$ cat src/rtl/tmr_vote_monitor.sv
// tmr_vote_monitor: registered voter and replica health monitor for the
// triplicated c17 cone outputs (N22/N23 per replica).
// Optional build macro TMR_ERR_COUNT_EN adds per-replica saturating
// mismatch counters on err_cnt (replica i in slice i).
//
// Replica FSM states:
//   state      | meaning
//   ST_OK      | replica agrees with the vote
//   ST_SUSPECT | replica disagreed on the last cnt consecutive valid samples
//   ST_FAILED  | replica retired; sticky until fault_clr or reset
module tmr_vote_monitor #(
   parameter int WIDTH       = 2,
   parameter int FAIL_THRESH = 3
`ifdef TMR_ERR_COUNT_EN
   ,
   parameter int CNT_W       = 8
`endif
) (
   input  logic             clk,
   input  logic             rst_n,
   input  logic             in_valid,
   input  logic [WIDTH-1:0] rep_a,
   input  logic [WIDTH-1:0] rep_b,
   input  logic [WIDTH-1:0] rep_c,
   input  logic             fault_clr,
`ifdef TMR_ERR_COUNT_EN
   output logic [3*CNT_W-1:0] err_cnt,
`endif
   output logic             out_valid,
   output logic [WIDTH-1:0] out_data,
   output logic             out_err,
   output logic             mis_any,
   output logic [2:0]       rep_failed
);

   typedef enum logic [1:0] {
      ST_OK      = 2'd0,
      ST_SUSPECT = 2'd1,
      ST_FAILED  = 2'd2
   } rep_state_t;

   localparam logic [3:0] THRESH = 4'(FAIL_THRESH);

   rep_state_t       state [3];
   logic [3:0]       cnt   [3];
   logic [WIDTH-1:0] rep   [3];
   logic [WIDTH-1:0] maj;
   logic [WIDTH-1:0] vote_data;
   logic             vote_err;
   logic [2:0]       mis;
   logic             advance;

   assign rep[0] = rep_a;
   assign rep[1] = rep_b;
   assign rep[2] = rep_c;

   assign maj = (rep_a & rep_b) | (rep_a & rep_c) | (rep_b & rep_c);

   // Mismatch is only meaningful in full TMR mode; degraded modes freeze the FSMs.
   assign mis[0]  = (rep_failed == 3'b000) && (rep_a != maj);
   assign mis[1]  = (rep_failed == 3'b000) && (rep_b != maj);
   assign mis[2]  = (rep_failed == 3'b000) && (rep_c != maj);
   assign advance = in_valid && (rep_failed == 3'b000);

   // Select the voted word from the survivors named by the registered mask.
   always_comb begin
      vote_data = '0;
      vote_err  = 1'b0;
      case (rep_failed)
         3'b000: vote_data = maj;
         3'b001: begin vote_data = rep_b; vote_err = (rep_b != rep_c); end
         3'b010: begin vote_data = rep_a; vote_err = (rep_a != rep_c); end
         3'b100: begin vote_data = rep_a; vote_err = (rep_a != rep_b); end
         3'b011: begin vote_data = rep_c; vote_err = 1'b1; end
         3'b101: begin vote_data = rep_b; vote_err = 1'b1; end
         3'b110: begin vote_data = rep_a; vote_err = 1'b1; end
         default: begin vote_data = '0; vote_err = 1'b1; end
      endcase
   end

   // Per-replica health FSMs with consecutive-mismatch counters.
   always_ff @(posedge clk or negedge rst_n) begin
      if (!rst_n) begin
         for (int i = 0; i < 3; i++) begin
            state[i] <= ST_OK;
            cnt[i]   <= '0;
         end
         rep_failed <= 3'b000;
      end else if (fault_clr) begin
         for (int i = 0; i < 3; i++) begin
            state[i] <= ST_OK;
            cnt[i]   <= '0;
         end
         rep_failed <= 3'b000;
      end else if (advance) begin
         for (int i = 0; i < 3; i++) begin
            case (state[i])
               ST_OK: begin
                  if (mis[i]) begin
                     cnt[i] <= 4'd1;
                     if (THRESH == 4'd1) begin
                        state[i]      <= ST_FAILED;
                        rep_failed[i] <= 1'b1;
                     end else begin
                        state[i] <= ST_SUSPECT;
                     end
                  end
               end
               ST_SUSPECT: begin
                  if (mis[i]) begin
                     cnt[i] <= cnt[i] + 4'd1;
                     if (cnt[i] + 4'd1 == THRESH) begin
                        state[i]      <= ST_FAILED;
                        rep_failed[i] <= 1'b1;
                     end
                  end else begin
                     state[i] <= ST_OK;
                     cnt[i]   <= '0;
                  end
               end
               ST_FAILED: state[i] <= ST_FAILED;
               default:   state[i] <= ST_OK;
            endcase
         end
      end
   end

   // Output register; data/err/mis_any hold across idle cycles.
   always_ff @(posedge clk or negedge rst_n) begin
      if (!rst_n) begin
         out_valid <= 1'b0;
         out_data  <= '0;
         out_err   <= 1'b0;
         mis_any   <= 1'b0;
      end else begin
         out_valid <= in_valid;
         if (in_valid) begin
            out_data <= vote_data;
            out_err  <= vote_err;
            mis_any  <= |mis;
         end
      end
   end

`ifdef TMR_ERR_COUNT_EN
   // Saturating per-replica mismatch counters; only reset clears them.
   always_ff @(posedge clk or negedge rst_n) begin
      if (!rst_n) begin
         err_cnt <= '0;
      end else if (in_valid) begin
         for (int i = 0; i < 3; i++) begin
            if (mis[i] && (err_cnt[i*CNT_W +: CNT_W] != {CNT_W{1'b1}}))
               err_cnt[i*CNT_W +: CNT_W] <= err_cnt[i*CNT_W +: CNT_W] + CNT_W'(1);
         end
      end
   end
`endif

endmodule

$ cat config.mk
export PLATFORM = ihp-sg13g2
export DESIGN_NAME = tmr_vote_monitor
export DESIGN_NICKNAME = d
export VERILOG_FILES = /design/src/rtl/tmr_vote_monitor.sv
export SDC_FILE = /design/constraint.sdc
export NUM_CORES = 1
export LEC_CHECK = 0
export ABC_AREA = 1
export BUFFER_PORTS_ARGS = -buffer_cell sg13g2_buf_4
export CAP_MARGIN = 0
export CORE_ASPECT_RATIO = 1.25
export CORE_MARGIN = 35
export CORE_UTILIZATION = 54
export DETAILED_ROUTE_END_ITERATION = 7
export PLACE_DENSITY = 0.77
export SETUP_SLACK_MARGIN = 0.05
export SLEW_MARGIN = 20
export SYNTH_ARGS = -nofsm -noshare
export SYNTH_HDL_FRONTEND = slang
export SYNTH_SLANG_ARGS = --single-unit
$ cat constraint.sdc
create_clock -name clk -period 1.1 [get_ports clk]
set_input_delay 0.11 -clock clk [delete_from_list [all_inputs] [get_ports clk]]
set_output_delay 0.11 -clock clk [all_outputs]
set_load 0.1 [all_outputs]
# --- Yosys cells after proc, flatten, opt, wreduce, memory -nomap -nowiden ---
# Cells that the tools add are included.
classes:
  n_mux: 38
  n_reduce_logical: 33
  eq_ne: 27
  bitwise_logic: 5
  add_sub_neg: 3
op_table:
  columns: ["operator", "count"]
  rows:
  - ["$mux 12", 2]
  - ["$mux 4", 6]
  - ["$pmux 4 s2", 3]
  - ["$reduce_bool 2->1", 10]
  - ["$mux 2", 9]
  - ["$pmux 2 s3", 3]
  - ["$reduce_and 3->1", 6]
  - ["$add 4x1->4 const B", 3]
  - ["$eq 4x2->1 const B", 3]
  - ["$mux 6", 2]
  - ["$ne 2x2->1", 6]
  - ["$ne 4x4->1 const B", 3]
  - ["$reduce_and 4->1", 3]
  - ["$eq 3x3->1 const B", 3]
  - ["$mux 1", 9]
  - ["$ne 3x3->1 const B", 3]
  - ["$reduce_bool 3->1", 3]
  - ["$pmux 2 s4", 1]
  - ["$and 2x2->2", 3]
  - ["$eq 2x1->1 const B", 3]
  - ["$eq 2x2->1 const B", 3]
  - ["$eq 3x2->1 const B", 2]
  - ["$logic_not 2->1", 3]
  - ["$mux 3", 2]
  - ["other kinds (7)", 12]
word_totals:
  word_cells: 119
  output_inout_bits: 8
  regBits: 26
  input_bits: 10

# --- Depth between registers and ports, before layout ---
# Gate-level depths: netlist of the first run.
depth:
  depth_word: 9
  depth_mapped: 11
  mapped_depth_nobuf: 11

# --- Worst setup path before layout of the first run ---
# Ideal clock, no wire load.
synth_timing:
  path_type: "reg2reg"
  startpoint: "register rep_failed[1]"
  endpoint: "register cnt[5] (netlist bit)"
  path_buffers: 2
  required_ns: 0.983
  setup_time_ns: 0.117
  synth_period_minus_slack_ns: 1.377
  arrival_time_ns: 1.260
  slack_ns: -0.277
  stages_incl_launch_ff: 8
  cell_sequence: "dfrbpq_1 buf_8 nor3_2 buf_8 nand4_1 nor2_1 nand2_1 nand2_1"
synth_between:
  elab_chain_len: 6
  elab_cells_between_ends: 10
  cone_classes: "eq/ne (1); mux (4); reduce/logical (5)"
synth_lines:
  columns: ["element", "line", "rtl"]
  rows:
  - ["from (decl)", "33", "output logic [2:0] rep_failed"]
  - ["from (signal assigned)", "88", "rep_failed <= 3'b000;"]
  - ["from (signal assigned)", "94", "rep_failed <= 3'b000;"]
  - ["from (signal, indexed assignment)", "103", "rep_failed[i] <= 1'b1;"]
  - ["$logic_not 3->1 (*)", "61, 63", null]
  - ["$logic_and 1x1->1", "61", "assign mis[1] = (rep_failed == 3'b000) && (rep_b != maj);"]
  - ["$mux 4", "110", "if (mis[i]) begin"]
  - ["$pmux 4 s2", "97", "case (state[i])"]
  - ["$mux 12", "95", "end else if (advance) begin"]
  - ["$mux 12", "89", "end else if (fault_clr) begin"]
  - ["to (signal, indexed assignment)", "111", "cnt[i] <= cnt[i] + 4'd1;"]
  - ["to (decl)", "45", "logic [3:0] cnt [3];"]
# Every way passes the cells marked *; elsewhere a longest branch is shown, timed or not. The select of a mux whose other input is x is not followed.
# A chain may end at the register's enable or synchronous reset.

# --- Worst setup path after layout of the first run ---
layout_timing:
  startpoint: "register rep_failed[0]"
  endpoint: "register cnt[8] (netlist bit)"
layout_between:
  elab_chain_len: 6
  elab_cells_between_ends: 10
  cone_classes: "eq/ne (1); mux (4); reduce/logical (5)"
layout_lines:
  columns: ["element", "line", "rtl"]
  rows:
  - ["$logic_not 3->1 (*)", "60, 63", null]
  - ["$logic_and 1x1->1", "60", "assign mis[0] = (rep_failed == 3'b000) && (rep_a != maj);"]
  - ["$mux 4", "110", null]
  - ["$pmux 4 s2", "97", null]
  - ["$mux 12", "95", null]
  - ["$mux 12", "89", null]
# Marks and branches as above.

==> results of run 1 <==
==> Yosys cell counts <==
cell type	n	share of area
xnor2_1	7	0.030
nand3_1	17	0.046
nor4_1	5	0.016
nand3b_1	2	0.0076
nand2b_1	6	0.016
a22oi_1	3	0.0097
buf_1	1	0.0022
inv_2	2	0.0043
mux2_1	1	0.0054
a21oi_1	11	0.030
nor3_1	10	0.027
nor2_1	29	0.063
buf_2	1	0.0027
nor2_2	3	0.0098
buf_8	2	0.014
inv_1	22	0.036
nand4_1	5	0.016
xor2_1	2	0.0087
nor3_2	1	0.0049
dfrbpq_1	26	0.38
nand2_2	4	0.013
nor2b_1	9	0.024
a21oi_2	1	0.0043
o21ai_1	5	0.014
nand2_1	97	0.21
inv_4	1	0.0033
==> cells by family after synthesis <==
logic type / count (synthesis) / synth area share
AND/OR/NAND/NOR: 188 / 0.455
buffers and inverters: 29 / 0.0624
flip-flops: 26 / 0.381
AO/OA/AOI/OAI: 20 / 0.0575
XOR/XNOR: 9 / 0.0390
multiplexers: 1 / 0.00542
==> path summary, 6_finish.rpt <==
| path | slack, ns | start | cells after the start | end |
|---|---|---|---|---|
| worst min-delay path | 0.12 | rst_n | 1 | cnt[1] |
| max in group asynchronous | 0.67 | rst_n | 2 | rep_failed[2] |
| worst min register to register | 0.30 | out_err | 2 | out_err |
| worst max register to register | 0.006 | rep_failed[0] | 7 | cnt[8] |
| min in group clk | 0.21 | fault_clr | 3 | rep_failed[2] |
| worst max-delay path | 0.006 | rep_failed[0] | 7 | cnt[8] |
==> per-layer routing <==
metal / global-route usage / routed length [um]
Metal5: 0 / 0
Metal4: 0 / 296
Metal3: 0.0598 / 2650
Metal2: 0.0974 / 3380
==> cells in the final DEF (no fill, tap or decap), drive strengths merged <==
master,netlist,layout
nand2b,6,6
buf,4,49
mux2,1,1
dlygate4sd3,0,1
nand4,5,5
nand3b,2,2
nor4,5,5
a21oi,12,12
nand2,101,101
nor2,32,32
dfrbpq,26,26
o21ai,5,5
xnor2,7,7
nor3,11,11
inv,25,27
nand3,17,17
a22oi,3,3
xor2,2,2
nor2b,9,9
==> metrics by stage <==
step	setup TNS (ns)	power [uW]	cells	area, um2	setup slack [ns]
after global placement	-0.00642	2590	303	3660	-0.00466
final	0	3140	321	3990	0.00571
after detailed placement	-0.179	2600	303	3660	-0.0466
after CTS	0	3050	316	3830	0.0477
after floorplan	-1.44	2350	273	3350	-0.0971
after global routing	-0.283	3310	321	3990	-0.0414
==> what timing repair did <==
action,CTS,global route
setup buffers,5,4
gates resized for setup,2,31
hold endpoints to repair,0,1
pin swaps,6,19
hold buffers,0,1
endpoints found under the setup margin,17,19
==> sequential cells by signal, summed over array words and instances, names as in the netlist <==
signal,count
cnt,12
state,6
rep_failed,3
out_data,2
mis_any,1
out_err,1
out_valid,1
==> power groups by stage <==
| stage | Combinational [uW] | Sequential [uW] | Clock (uW) |
|---|---|---|---|
| 6_report | 1090 | 1660 | 402 |
| 5_1_grt | 1190 | 1670 | 446 |
| 4_1_cts | 985 | 1650 | 411 |
| 3_5_place_dp | 929 | 1670 | 0 |
| 3_3_place_gp | 918 | 1670 | 0 |
| 2_1_floorplan | 580 | 1770 | 0 |
==> worst reg2reg max path: cells and delay by family (launching register included) <==
family                 cells  stage delay (ns)
buffers and inverters      1             0.11
DFF                        1             0.20
and+or+nand+nor            6             0.66
==> final cells by class <==
type / count / area share
clock inverters: 2 / 0.00273
flip-flops and latches: 26 / 0.321
clock buffers: 6 / 0.0200
multi-input cells: 218 / 0.495
inverters: 25 / 0.0364
repair buffers: 44 / 0.125
==> key figures, run 1 <==
Global route
  • First-pass GRT wire length: 9920 um
  • Vias in the first global route: 1810
  • Gr ovfl total: 0
  • Antenna violations before repair: 0
  • Global Route Usage Sum: 0.0382
  • Pin count of the biggest net entering global routing: 9

STA
  • RSZ-0062 raised after global routing: yes
  • Fin. Hold Viols: 0
  • Fin crit period: 1.09 ns
  • Max-fanout violation count: 0
  • Skew final: 0.00577 ns
  • Fmax achieved: 914 MHz
  • Final setup violation count: 0
  • Max-slew violations: 0
  • Fin crit share: 0.995
  • Worst Max-Slew Pin Slew: 0.252 ns
  • Slew headroom: 0.899
  • Hold Worst Slack: 0.122 ns

Cells and area
  • Nets: 330
  • # diodes: 0
  • Layout Utilization: 0.684
  • Area grow syn2layout: 19.1%
  • Fillers: 312
  • Share of layout cells above drive strength 1: 0.240
  • FF/Latch Area: 1280 um2
  • Area occupied by multi-input gates: 1970 um2

Critical path
  • Highest cell delay on the worst timing path: 0.20 ns
  • CP arrival: 1.18 ns
  • Critical path capture point type: flip-flop
  • CP Launch Type: flip-flop
  • Slowest-stage cell, CP: dfrbpq_2
  • Crit-path max FO: 7
  • Required @ worst endpoint: 1.18 ns
  • CP delay by family, top: simple AND/OR/NAND/NOR gates
  • CP Cell Sequence: nor3_2, buf_8, nand3_1, nand3_1, nand3b_1, nand2_1, nand2_1
  • Buf/Inv on CP: 1
  • Setup Crit Path Kind: reg2reg

Routing
  • ANT nets after route: 0
  • Post-DR vias/cell: 5.80
  • DR WL/cell: 19.7 um
  • Detailed Route Iter0 Violations: 136
  • DRT Pass-1 Iters: 4
  • Residual DRC count: 0
  • Total number of vias: 1863
  • Total wire length: 6330 um

Worst hold path
  • Min-delay worst type: in2async

Floorplan
  • Die H: 158 um
  • Core ar.: 5830 um2
  • Die width: 140 um
  • # Taps: 0
  • Starting Density: 0.574
  • Die footprint: 22200 um2
  • Std cell rows: 22
  • # IOs: 18

Power
  • VDD IR-drop max: 9690 uV
  • NetSw: 1010 uW
  • P_int: 2130 uW
  • Lkg Pwr: 0.134 uW
  • Flop pwr share: 0.527
  • Pwr per Cell Area: 789 nW/um2
  • Combinational share of power: 0.345
  • Switching Share: 0.321
  • Power share of the clock group: 0.128

CTS
  • Num CTS Buffers: 5
  • Max H-tree Level: 2
  • Clock latency on the worst-skew pair: 0.20 ns
  • Clock slew at reported path FFs: 0.05 ns
  • CTS tree: built
  • Clock buffer depth: 2
  • Root buffer cell: buf_4
  • CTS sink cnt: 26

Synthesis
  • Yosys warns: 1
  • #FFs+latches synth: 26
  • Synth Cell Area: 3350 um2
  • Synth Instances: 273
  • Syn_area_per_cell: 12.3 um2
  • Register area share after synthesis: 0.381
  • Post-synthesis cell type count: 26
  • Post-Syn Nets: 283

Placed design
  • Final GP Congestion: 0.470
  • Detail Placement HPWL: 4840 um
  • Port Buffers: 17

Flow run
  • Maxcap violations: 0

Status
  • Run status: finished clean
No activity file was read; power rests on OpenSTA's default activity.
==> inputs of run 2 (changes only) <==
CELL_PAD_IN_SITES_DETAIL_PLACEMENT = 0   (was default)
CELL_PAD_IN_SITES_GLOBAL_PLACEMENT = 2   (was default)
CORE_UTILIZATION = 33   (was 54)
PLACE_DENSITY = default   (was 0.77)
PLACE_DENSITY_LB_ADDON = 0.1   (was default)
==> run 2 against run 1 <==
Die area is 32% higher; cell area is 4.1% higher; setup slack better by 0.020 ns; hold slack worse by 0.013 ns; total power is 1.6% higher; clock power hardly changed; cell count is 6.2% higher; maximum frequency is 1.8% higher; critical path depth is 4 higher; critical path type unchanged.
==> key figures, run 2 (same netlist as run 1, synthesis figures left out) <==
STA
  • Slew headroom: 0.902 (was 0.899)
  • Fin crit period: 1.07 ns (was 1.09 ns)
  • Final worst setup slack: 0.0255 ns (was 0.00571 ns)
  • Worst Max-Slew Pin Slew: 0.245 ns (was 0.252 ns)
  • Max-slew violations: 0 (unchanged)
  • Fmax achieved: 931 MHz (was 914 MHz)
  • Hold Worst Slack: 0.108 ns (was 0.122 ns)
  • Fin. Hold Viols: 0 (unchanged)
  • RSZ-0062 raised after global routing: yes (unchanged)
  • Final setup violation count: 0 (unchanged)
  • Skew final: 0.00393 ns (was 0.00577 ns)
  • Fin crit share: 0.977 (was 0.995)
  • Max-fanout violation count: 0 (unchanged)

Critical path
  • Crit-path max FO: 6 (was 7)
  • RR Startpoint: rep_failed[1] (was rep_failed[0])
  • Slowest-stage cell, CP: dfrbpq_2 (unchanged)
  • CP startpoint: rep_failed[1] (was rep_failed[0])
  • CP Launch Type: flip-flop (unchanged)
  • Required @ worst endpoint: 1.18 ns (about the same)
  • CP Cell Sequence: nor3_2, buf_2, nand2_2, inv_2, nor2_2, buf_4, a21oi_2, buf_2, nand2_2, nand2_1, nand2_1 (was nor3_2, buf_8, nand3_1, nand3_1, nand3b_1, nand2_1, nand2_1)
  • CP arrival: 1.16 ns (was 1.18 ns)
  • Critical path capture point type: flip-flop (unchanged)
  • Highest cell delay on the worst timing path: 0.20 ns (about the same)
  • Setup Crit Path Kind: reg2reg (unchanged)

Placed design
  • Port Buffers: 17 (unchanged)
  • Detail Placement HPWL: 5640 um (was 4840 um)
  • Worst slack, placed: -0.0438 ns (was -0.0466 ns)
  • Final GP Congestion: 0.495 (was 0.470)

Routing
  • Residual DRC count: 0 (unchanged)
  • DRT Pass-1 Iters: 4 (unchanged)
  • DR WL/cell: 21.2 um (was 19.7 um)
  • Total number of vias: 1883 (was 1863)
  • Post-DR vias/cell: 5.52 (was 5.80)
  • ANT nets after route: 0 (unchanged)
  • Total wire length: 7220 um (was 6330 um)
  • Detailed Route Iter0 Violations: 89 (was 136)

Power
  • Power share of the clock group: 0.125 (was 0.128)
  • Switching Share: 0.321 (about the same)
  • Flop pwr share: 0.511 (was 0.527)
  • NetSw: 1030 uW (was 1010 uW)
  • Pwr Total: 3200 uW (was 3140 uW)
  • Combinational share of power: 0.364 (was 0.345)
  • Pwr per Cell Area: 770 nW/um2 (was 789 nW/um2)
  • Lkg Pwr: 0.364 uW (was 0.134 uW)
  • P_int: 2170 uW (was 2130 uW)
  • VDD IR-drop max: 32600 uV (was 9690 uV)

CTS
  • Clock latency on the worst-skew pair: 0.20 ns (about the same)
  • Num CTS Buffers: 5 (unchanged)
  • Clock slew at reported path FFs: 0.05 ns (about the same)
  • Root buffer cell: buf_4 (unchanged)
  • Max H-tree Level: 2 (unchanged)
  • Clock buffer depth: 2 (unchanged)
  • CTS sink cnt: 26 (unchanged)
  • CTS tree: built (unchanged)

Global route
  • Antenna violations before repair: 0 (unchanged)
  • Global Route Usage Sum: 0.0344 (was 0.0382)
  • Vias in the first global route: 1925 (was 1810)
  • First-pass GRT wire length: 11700 um (was 9920 um)
  • Pin count of the biggest net entering global routing: 9 (unchanged)
  • Gr ovfl total: 0 (unchanged)

Status
  • Run status: finished clean (unchanged)

Cells and area
  • Largest registers: cnt: 12 flops, state: 6 flops, rep_failed: 3 flops (unchanged)
  • # diodes: 0 (unchanged)
  • Area grow syn2layout: 24.0% (was 19.1%)
  • Most frequent cells in the layout: 82 x nand2_1, 34 x buf_1, 26 x buf_4 (was 75 x nand2_1, 26 x nand2_2, 24 x inv_1, 24 x nor2_1, 24 x buf_4)
  • Most flop-heavy register: cnt (unchanged)
  • Layout Utilization: 0.422 (was 0.684)
  • Most common cell after layout, fill and taps aside: nand2_1 (unchanged)
  • Nets: 351 (was 330)
  • Area occupied by multi-input gates: 1980 um2 (was 1970 um2)
  • Share of layout cells above drive strength 1: 0.226 (was 0.240)
  • Largest register FFs: 12 (unchanged)
  • Fillers: 671 (was 312)
  • FF/Latch Area: 1280 um2 (unchanged)

Floorplan
  • Die H: 183 um (was 158 um)
  • # IOs: 18 (unchanged)
  • Std cell rows: 29 (was 22)
  • Die footprint: 29200 um2 (was 22200 um2)
  • Die width: 160 um (was 140 um)
  • # Taps: 0 (unchanged)
  • Core ar.: 9840 um2 (was 5830 um2)
  • Starting Density: 0.340 (was 0.574)

Worst hold path
  • Min-delay worst type: in2async (unchanged)

Flow run
  • Maxcap violations: 0 (unchanged)
==> run 2: area by class of cell <==
type	instances	share of cell area
Sequential cell	26	0.308
Multi-Input combinational cell	218	0.477
Timing Repair Buffer	65	0.160
Clock buffer	5	0.0175
Inverter	25	0.0350
Clock inverter	2	0.00262
==> run 2: worst paths after layout <==
path / cells past startpoint / end / slack, ns
worst max-delay path: 11 / state[2] / 0.03
worst min-delay path: 1 / cnt[9] / 0.11
worst max register to register: 11 / state[2] / 0.03
worst min register to register: 2 / out_err / 0.30
max in group asynchronous: 2 / cnt[6] / 0.69
min in group clk: 2 / mis_any / 0.13
==> run 2: critical path: cells and delay by family (launching register included) <==
family / cells / cell delay, ns
AO/OA/AOI/OAI: 1 / 0.07
buffers and inverters: 4 / 0.36
flip-flops: 1 / 0.20
AND/OR/NAND/NOR: 6 / 0.35
==> run 2: layer usage <==
layer	routed length [um]	track usage	part of all wire	vias to the layer above
Metal5	23	0	0.0032	-
Metal3	3130	0.0524	0.43	19
Metal4	124	0	0.017	2
Metal2	3940	0.0889	0.55	826
Metal1	-	-	-	1036
==> run 2: power groups by stage <==
stage | sequential (uW) | clock [uW] | combinational, uW
after floorplan | 1770 | 0 | 580
after global placement | 1650 | 0 | 1050
after detailed placement | 1650 | 0 | 1040
after CTS | 1630 | 418 | 1080
after global routing | 1650 | 462 | 1300
final | 1630 | 399 | 1160
==> run 2: per-stage QoR <==
| step | area, um2 | cells | TNS, ns |
|---|---|---|---|
| 3_3_place_gp | 3820 | 323 | -0.221 |
| 3_5_place_dp | 3820 | 323 | -0.257 |
| 2_1_floorplan | 3350 | 273 | -1.44 |
| 4_1_cts | 3970 | 335 | 0 |
| 5_1_grt | 4150 | 341 | -0.323 |
| 6_report | 4150 | 341 | 0 |
==> run 2: repair_timing <==
item | 4_1_cts | 5_1_grt
endpoints found under the hold margin | 0 | 1
setup buffers | 5 | 6
resized for setup | 5 | 30
pin swaps | 3 | 20
endpoints found under the setup margin | 19 | 19
hold buffers | 0 | 1
==> inputs of run 3 (changes only) <==
BUFFER_PORTS_ARGS = -buffer_cell sg13g2_buf_1   (was -buffer_cell sg13g2_buf_4)
HOLD_SLACK_MARGIN = 0.02   (was default)
PLACE_DENSITY = 0.81   (was default)
PLACE_DENSITY_LB_ADDON = default   (was 0.1)
==> run 3 against run 2 <==
The flow now finishes with violations (setup timing); maximum frequency decreased by 2.7%; hold slack worse by 0.033 ns; critical path depth decreased by 2; combinational power is 5% lower; sequential share of layout area grew 0.87 points; clock skew increased by 0.0046 ns; non-clock buffer count up 2; cell area is 2.8% lower; sequential cell count stayed put; core utilization down 1.2 points; first-iteration DRC count rose by 19%; total power is 1.1% lower; critical endpoint is now cnt[11]; highest routed layer is now Metal4.
==> key figures, run 3 (same netlist as run 1, synthesis figures left out) <==
Global route
  • First-pass GRT wire length: 11500 um (was 11700 um)
  • Gr ovfl total: 0 (unchanged)
  • Global Route Usage Sum: 0.0336 (was 0.0344)
  • GRT Metal3 Usage: 0.0506 (was 0.0524)
  • Antenna violations before repair: 0 (unchanged)
  • Vias in the first global route: 1906 (was 1925)
  • GR peak layer: Metal2 (unchanged)
  • GR Util Metal4: 0 (unchanged)
  • Grt Metal2 use: 0.0877 (was 0.0889)
  • Pin count of the biggest net entering global routing: 9 (unchanged)

Routing
  • Residual DRC count: 0 (unchanged)
  • DR WL/cell: 20.7 um (was 21.2 um)
  • DRT Pass-1 Iters: 4 (unchanged)
  • Detailed Route Iter0 Violations: 106 (was 89)
  • Total wire length: 7120 um (was 7220 um)
  • Post-DR vias/cell: 5.56 (was 5.52)
  • Total number of vias: 1913 (was 1883)
  • ANT nets after route: 0 (unchanged)

Critical path
  • Worst R2R Path Depth: 9 (was 11)
  • Setup Crit Path Kind: reg2reg (unchanged)
  • CP Cell Sequence: nor3_2, buf_2, nand3_1, nand2_2, nand3_1, buf_4, nor2_1, nand2_1, nand2_1 (was nor3_2, buf_2, nand2_2, inv_2, nor2_2, buf_4, a21oi_2, buf_2, nand2_2, nand2_1, nand2_1)
  • Crit path depth: 9 (was 11)
  • Slowest-stage cell, CP: dfrbpq_2 (unchanged)
  • CP delay by family, top: simple AND/OR/NAND/NOR gates (was buffers and inverters)
  • CP arrival: 1.19 ns (was 1.16 ns)
  • CP Launch Type: flip-flop (unchanged)
  • Crit-path max FO: 4 (was 6)
  • Buf/Inv on CP: 2 (was 4)
  • Required @ worst endpoint: 1.18 ns (about the same)
  • Critical path capture point type: flip-flop (unchanged)
  • Highest cell delay on the worst timing path: 0.20 ns (about the same)

Floorplan
  • Std cell rows: 29 (unchanged)
  • Core ar.: 9840 um2 (unchanged)
  • Die H: 183 um (unchanged)
  • Die width: 160 um (unchanged)
  • Starting Density: 0.340 (unchanged)
  • # IOs: 18 (unchanged)
  • Die footprint: 29200 um2 (unchanged)
  • # Taps: 0 (unchanged)

Power
  • VDD IR-drop max: 4750 uV (was 32600 uV)
  • Lkg Pwr: 0.369 uW (was 0.364 uW)
  • Pwr Total: 3160 uW (was 3200 uW)
  • Pwr per Cell Area: 783 nW/um2 (was 770 nW/um2)

Status
  • Failing checks: setup timing
  • Run status: complete, but fails checks (was finished clean)

Cells and area
  • Largest registers: cnt: 12 flops, state: 6 flops, rep_failed: 3 flops (unchanged)
  • Most common cell after layout, fill and taps aside: nand2_1 (unchanged)
  • Fillers: 680 (was 671)
  • Nets: 353 (was 351)
  • Most frequent cells in the layout: 84 x nand2_1, 48 x buf_1, 25 x nor2_1 (was 82 x nand2_1, 34 x buf_1, 26 x buf_4)
  • # diodes: 0 (unchanged)
  • Final non-filler cell total: 344 (was 341)
  • Most flop-heavy register: cnt (unchanged)
  • Area grow syn2layout: 20.6% (was 24.0%)
  • Share of layout cells above drive strength 1: 0.174 (was 0.226)
  • Largest register FFs: 12 (unchanged)

Placed design
  • Final GP Congestion: 0.513 (was 0.495)
  • Detail Placement HPWL: 5460 um (was 5640 um)
  • Cells after DPL: 323 (unchanged)
  • Port Buffers: 17 (unchanged)

Flow run
  • Maxcap violations: 0 (unchanged)

Worst hold path
  • Hold Path Cell Cnt: 1
  • Min-delay worst type: in2reg (was in2async)

CTS
  • Num CTS Buffers: 5 (unchanged)
  • Clock buffer depth: 2 (unchanged)
  • Max H-tree Level: 2 (unchanged)
  • CTS tree: built (unchanged)
  • Root buffer cell: buf_4 (unchanged)
  • Clock slew at reported path FFs: 0.05 ns (about the same)
  • CTS sink cnt: 26 (unchanged)
  • Clock latency on the worst-skew pair: 0.20 ns (about the same)

STA
  • Slew headroom: 0.830 (was 0.902)
  • Max-fanout violation count: 0 (unchanged)
  • Final worst setup slack: -0.00435 ns (was 0.0255 ns)
  • Fin crit period: 1.10 ns (was 1.07 ns)
  • RSZ-0062 raised after global routing: yes (unchanged)
  • Fmax achieved: 906 MHz (was 931 MHz)
  • Final setup violation count: 1 (was 0)
  • Fin. Hold Viols: 0 (unchanged)
  • Worst Max-Slew Pin Slew: 0.425 ns (was 0.245 ns)
  • Skew final: 0.00848 ns (was 0.00393 ns)
  • Fin crit share: 1.00 (was 0.977)
  • Max-slew violations: 0 (unchanged)
==> run 3: final cells by class <==
cell class	instances	area, um2	share of cell area
clock inverter	2	10.9	0.00270
inverter	25	145	0.0360
multi-input combinational	218	1940	0.482
clock buffer	6	79.8	0.0198
timing repair buffer	67	577	0.143
sequential	26	1280	0.317
==> run 3: where the power goes <==
| part | total [uW] | internal [uW] | switching [uW] |
|---|---|---|---|
| Sequential | 1640 | 1530 | 107 |
| Clock | 416 | 184 | 231 |
| Combinational | 1100 | 426 | 679 |
| Total | 3160 | 2140 | 1020 |
==> run 3: layer usage <==
metal   vias to the layer above  wire length (um)  part of all wire
Metal3                       43              3000              0.42
Metal1                     1035                 -                 -
Metal4                        0               199             0.028
Metal5                        -                 0                 0
Metal2                      835              3920              0.55
==> run 3: metrics by stage <==
stage | TNS [ns] | hold WS, ns | utilization | worst slack (ns) | cell area, um2
3_5_place_dp | -0.348 | 0.260 | 0.377 | -0.0742 | 3710
4_1_cts | 0 | 0.0563 | 0.394 | 0.0564 | 3880
3_3_place_gp | -0.418 | 0.262 | 0.377 | -0.0654 | 3710
2_1_floorplan | -1.44 | 0.142 | - | -0.0971 | 3350
5_1_grt | -0.786 | 0.0577 | 0.410 | -0.0992 | 4040
6_report | -0.00435 | 0.0748 | 0.410 | -0.00435 | 4040
==> run 3: final timing paths <==
check | from | endpoint | slack [ns]
worst max-delay path | rep_failed[0] | cnt[11] | -0.004
worst min-delay path | in_valid | out_valid | 0.07
worst max register to register | rep_failed[0] | cnt[11] | -0.004
worst min register to register | out_err | out_err | 0.29
max in group asynchronous | rst_n | cnt[6] | 0.64
min in group asynchronous | rst_n | cnt[9] | 0.24
==> run 3: what timing repair did <==
action	4_1_cts	5_1_grt
hold buffers	0	0
setup buffers	7	6
resized for setup	5	24
endpoints found under the setup margin	17	19
pin swaps	3	26
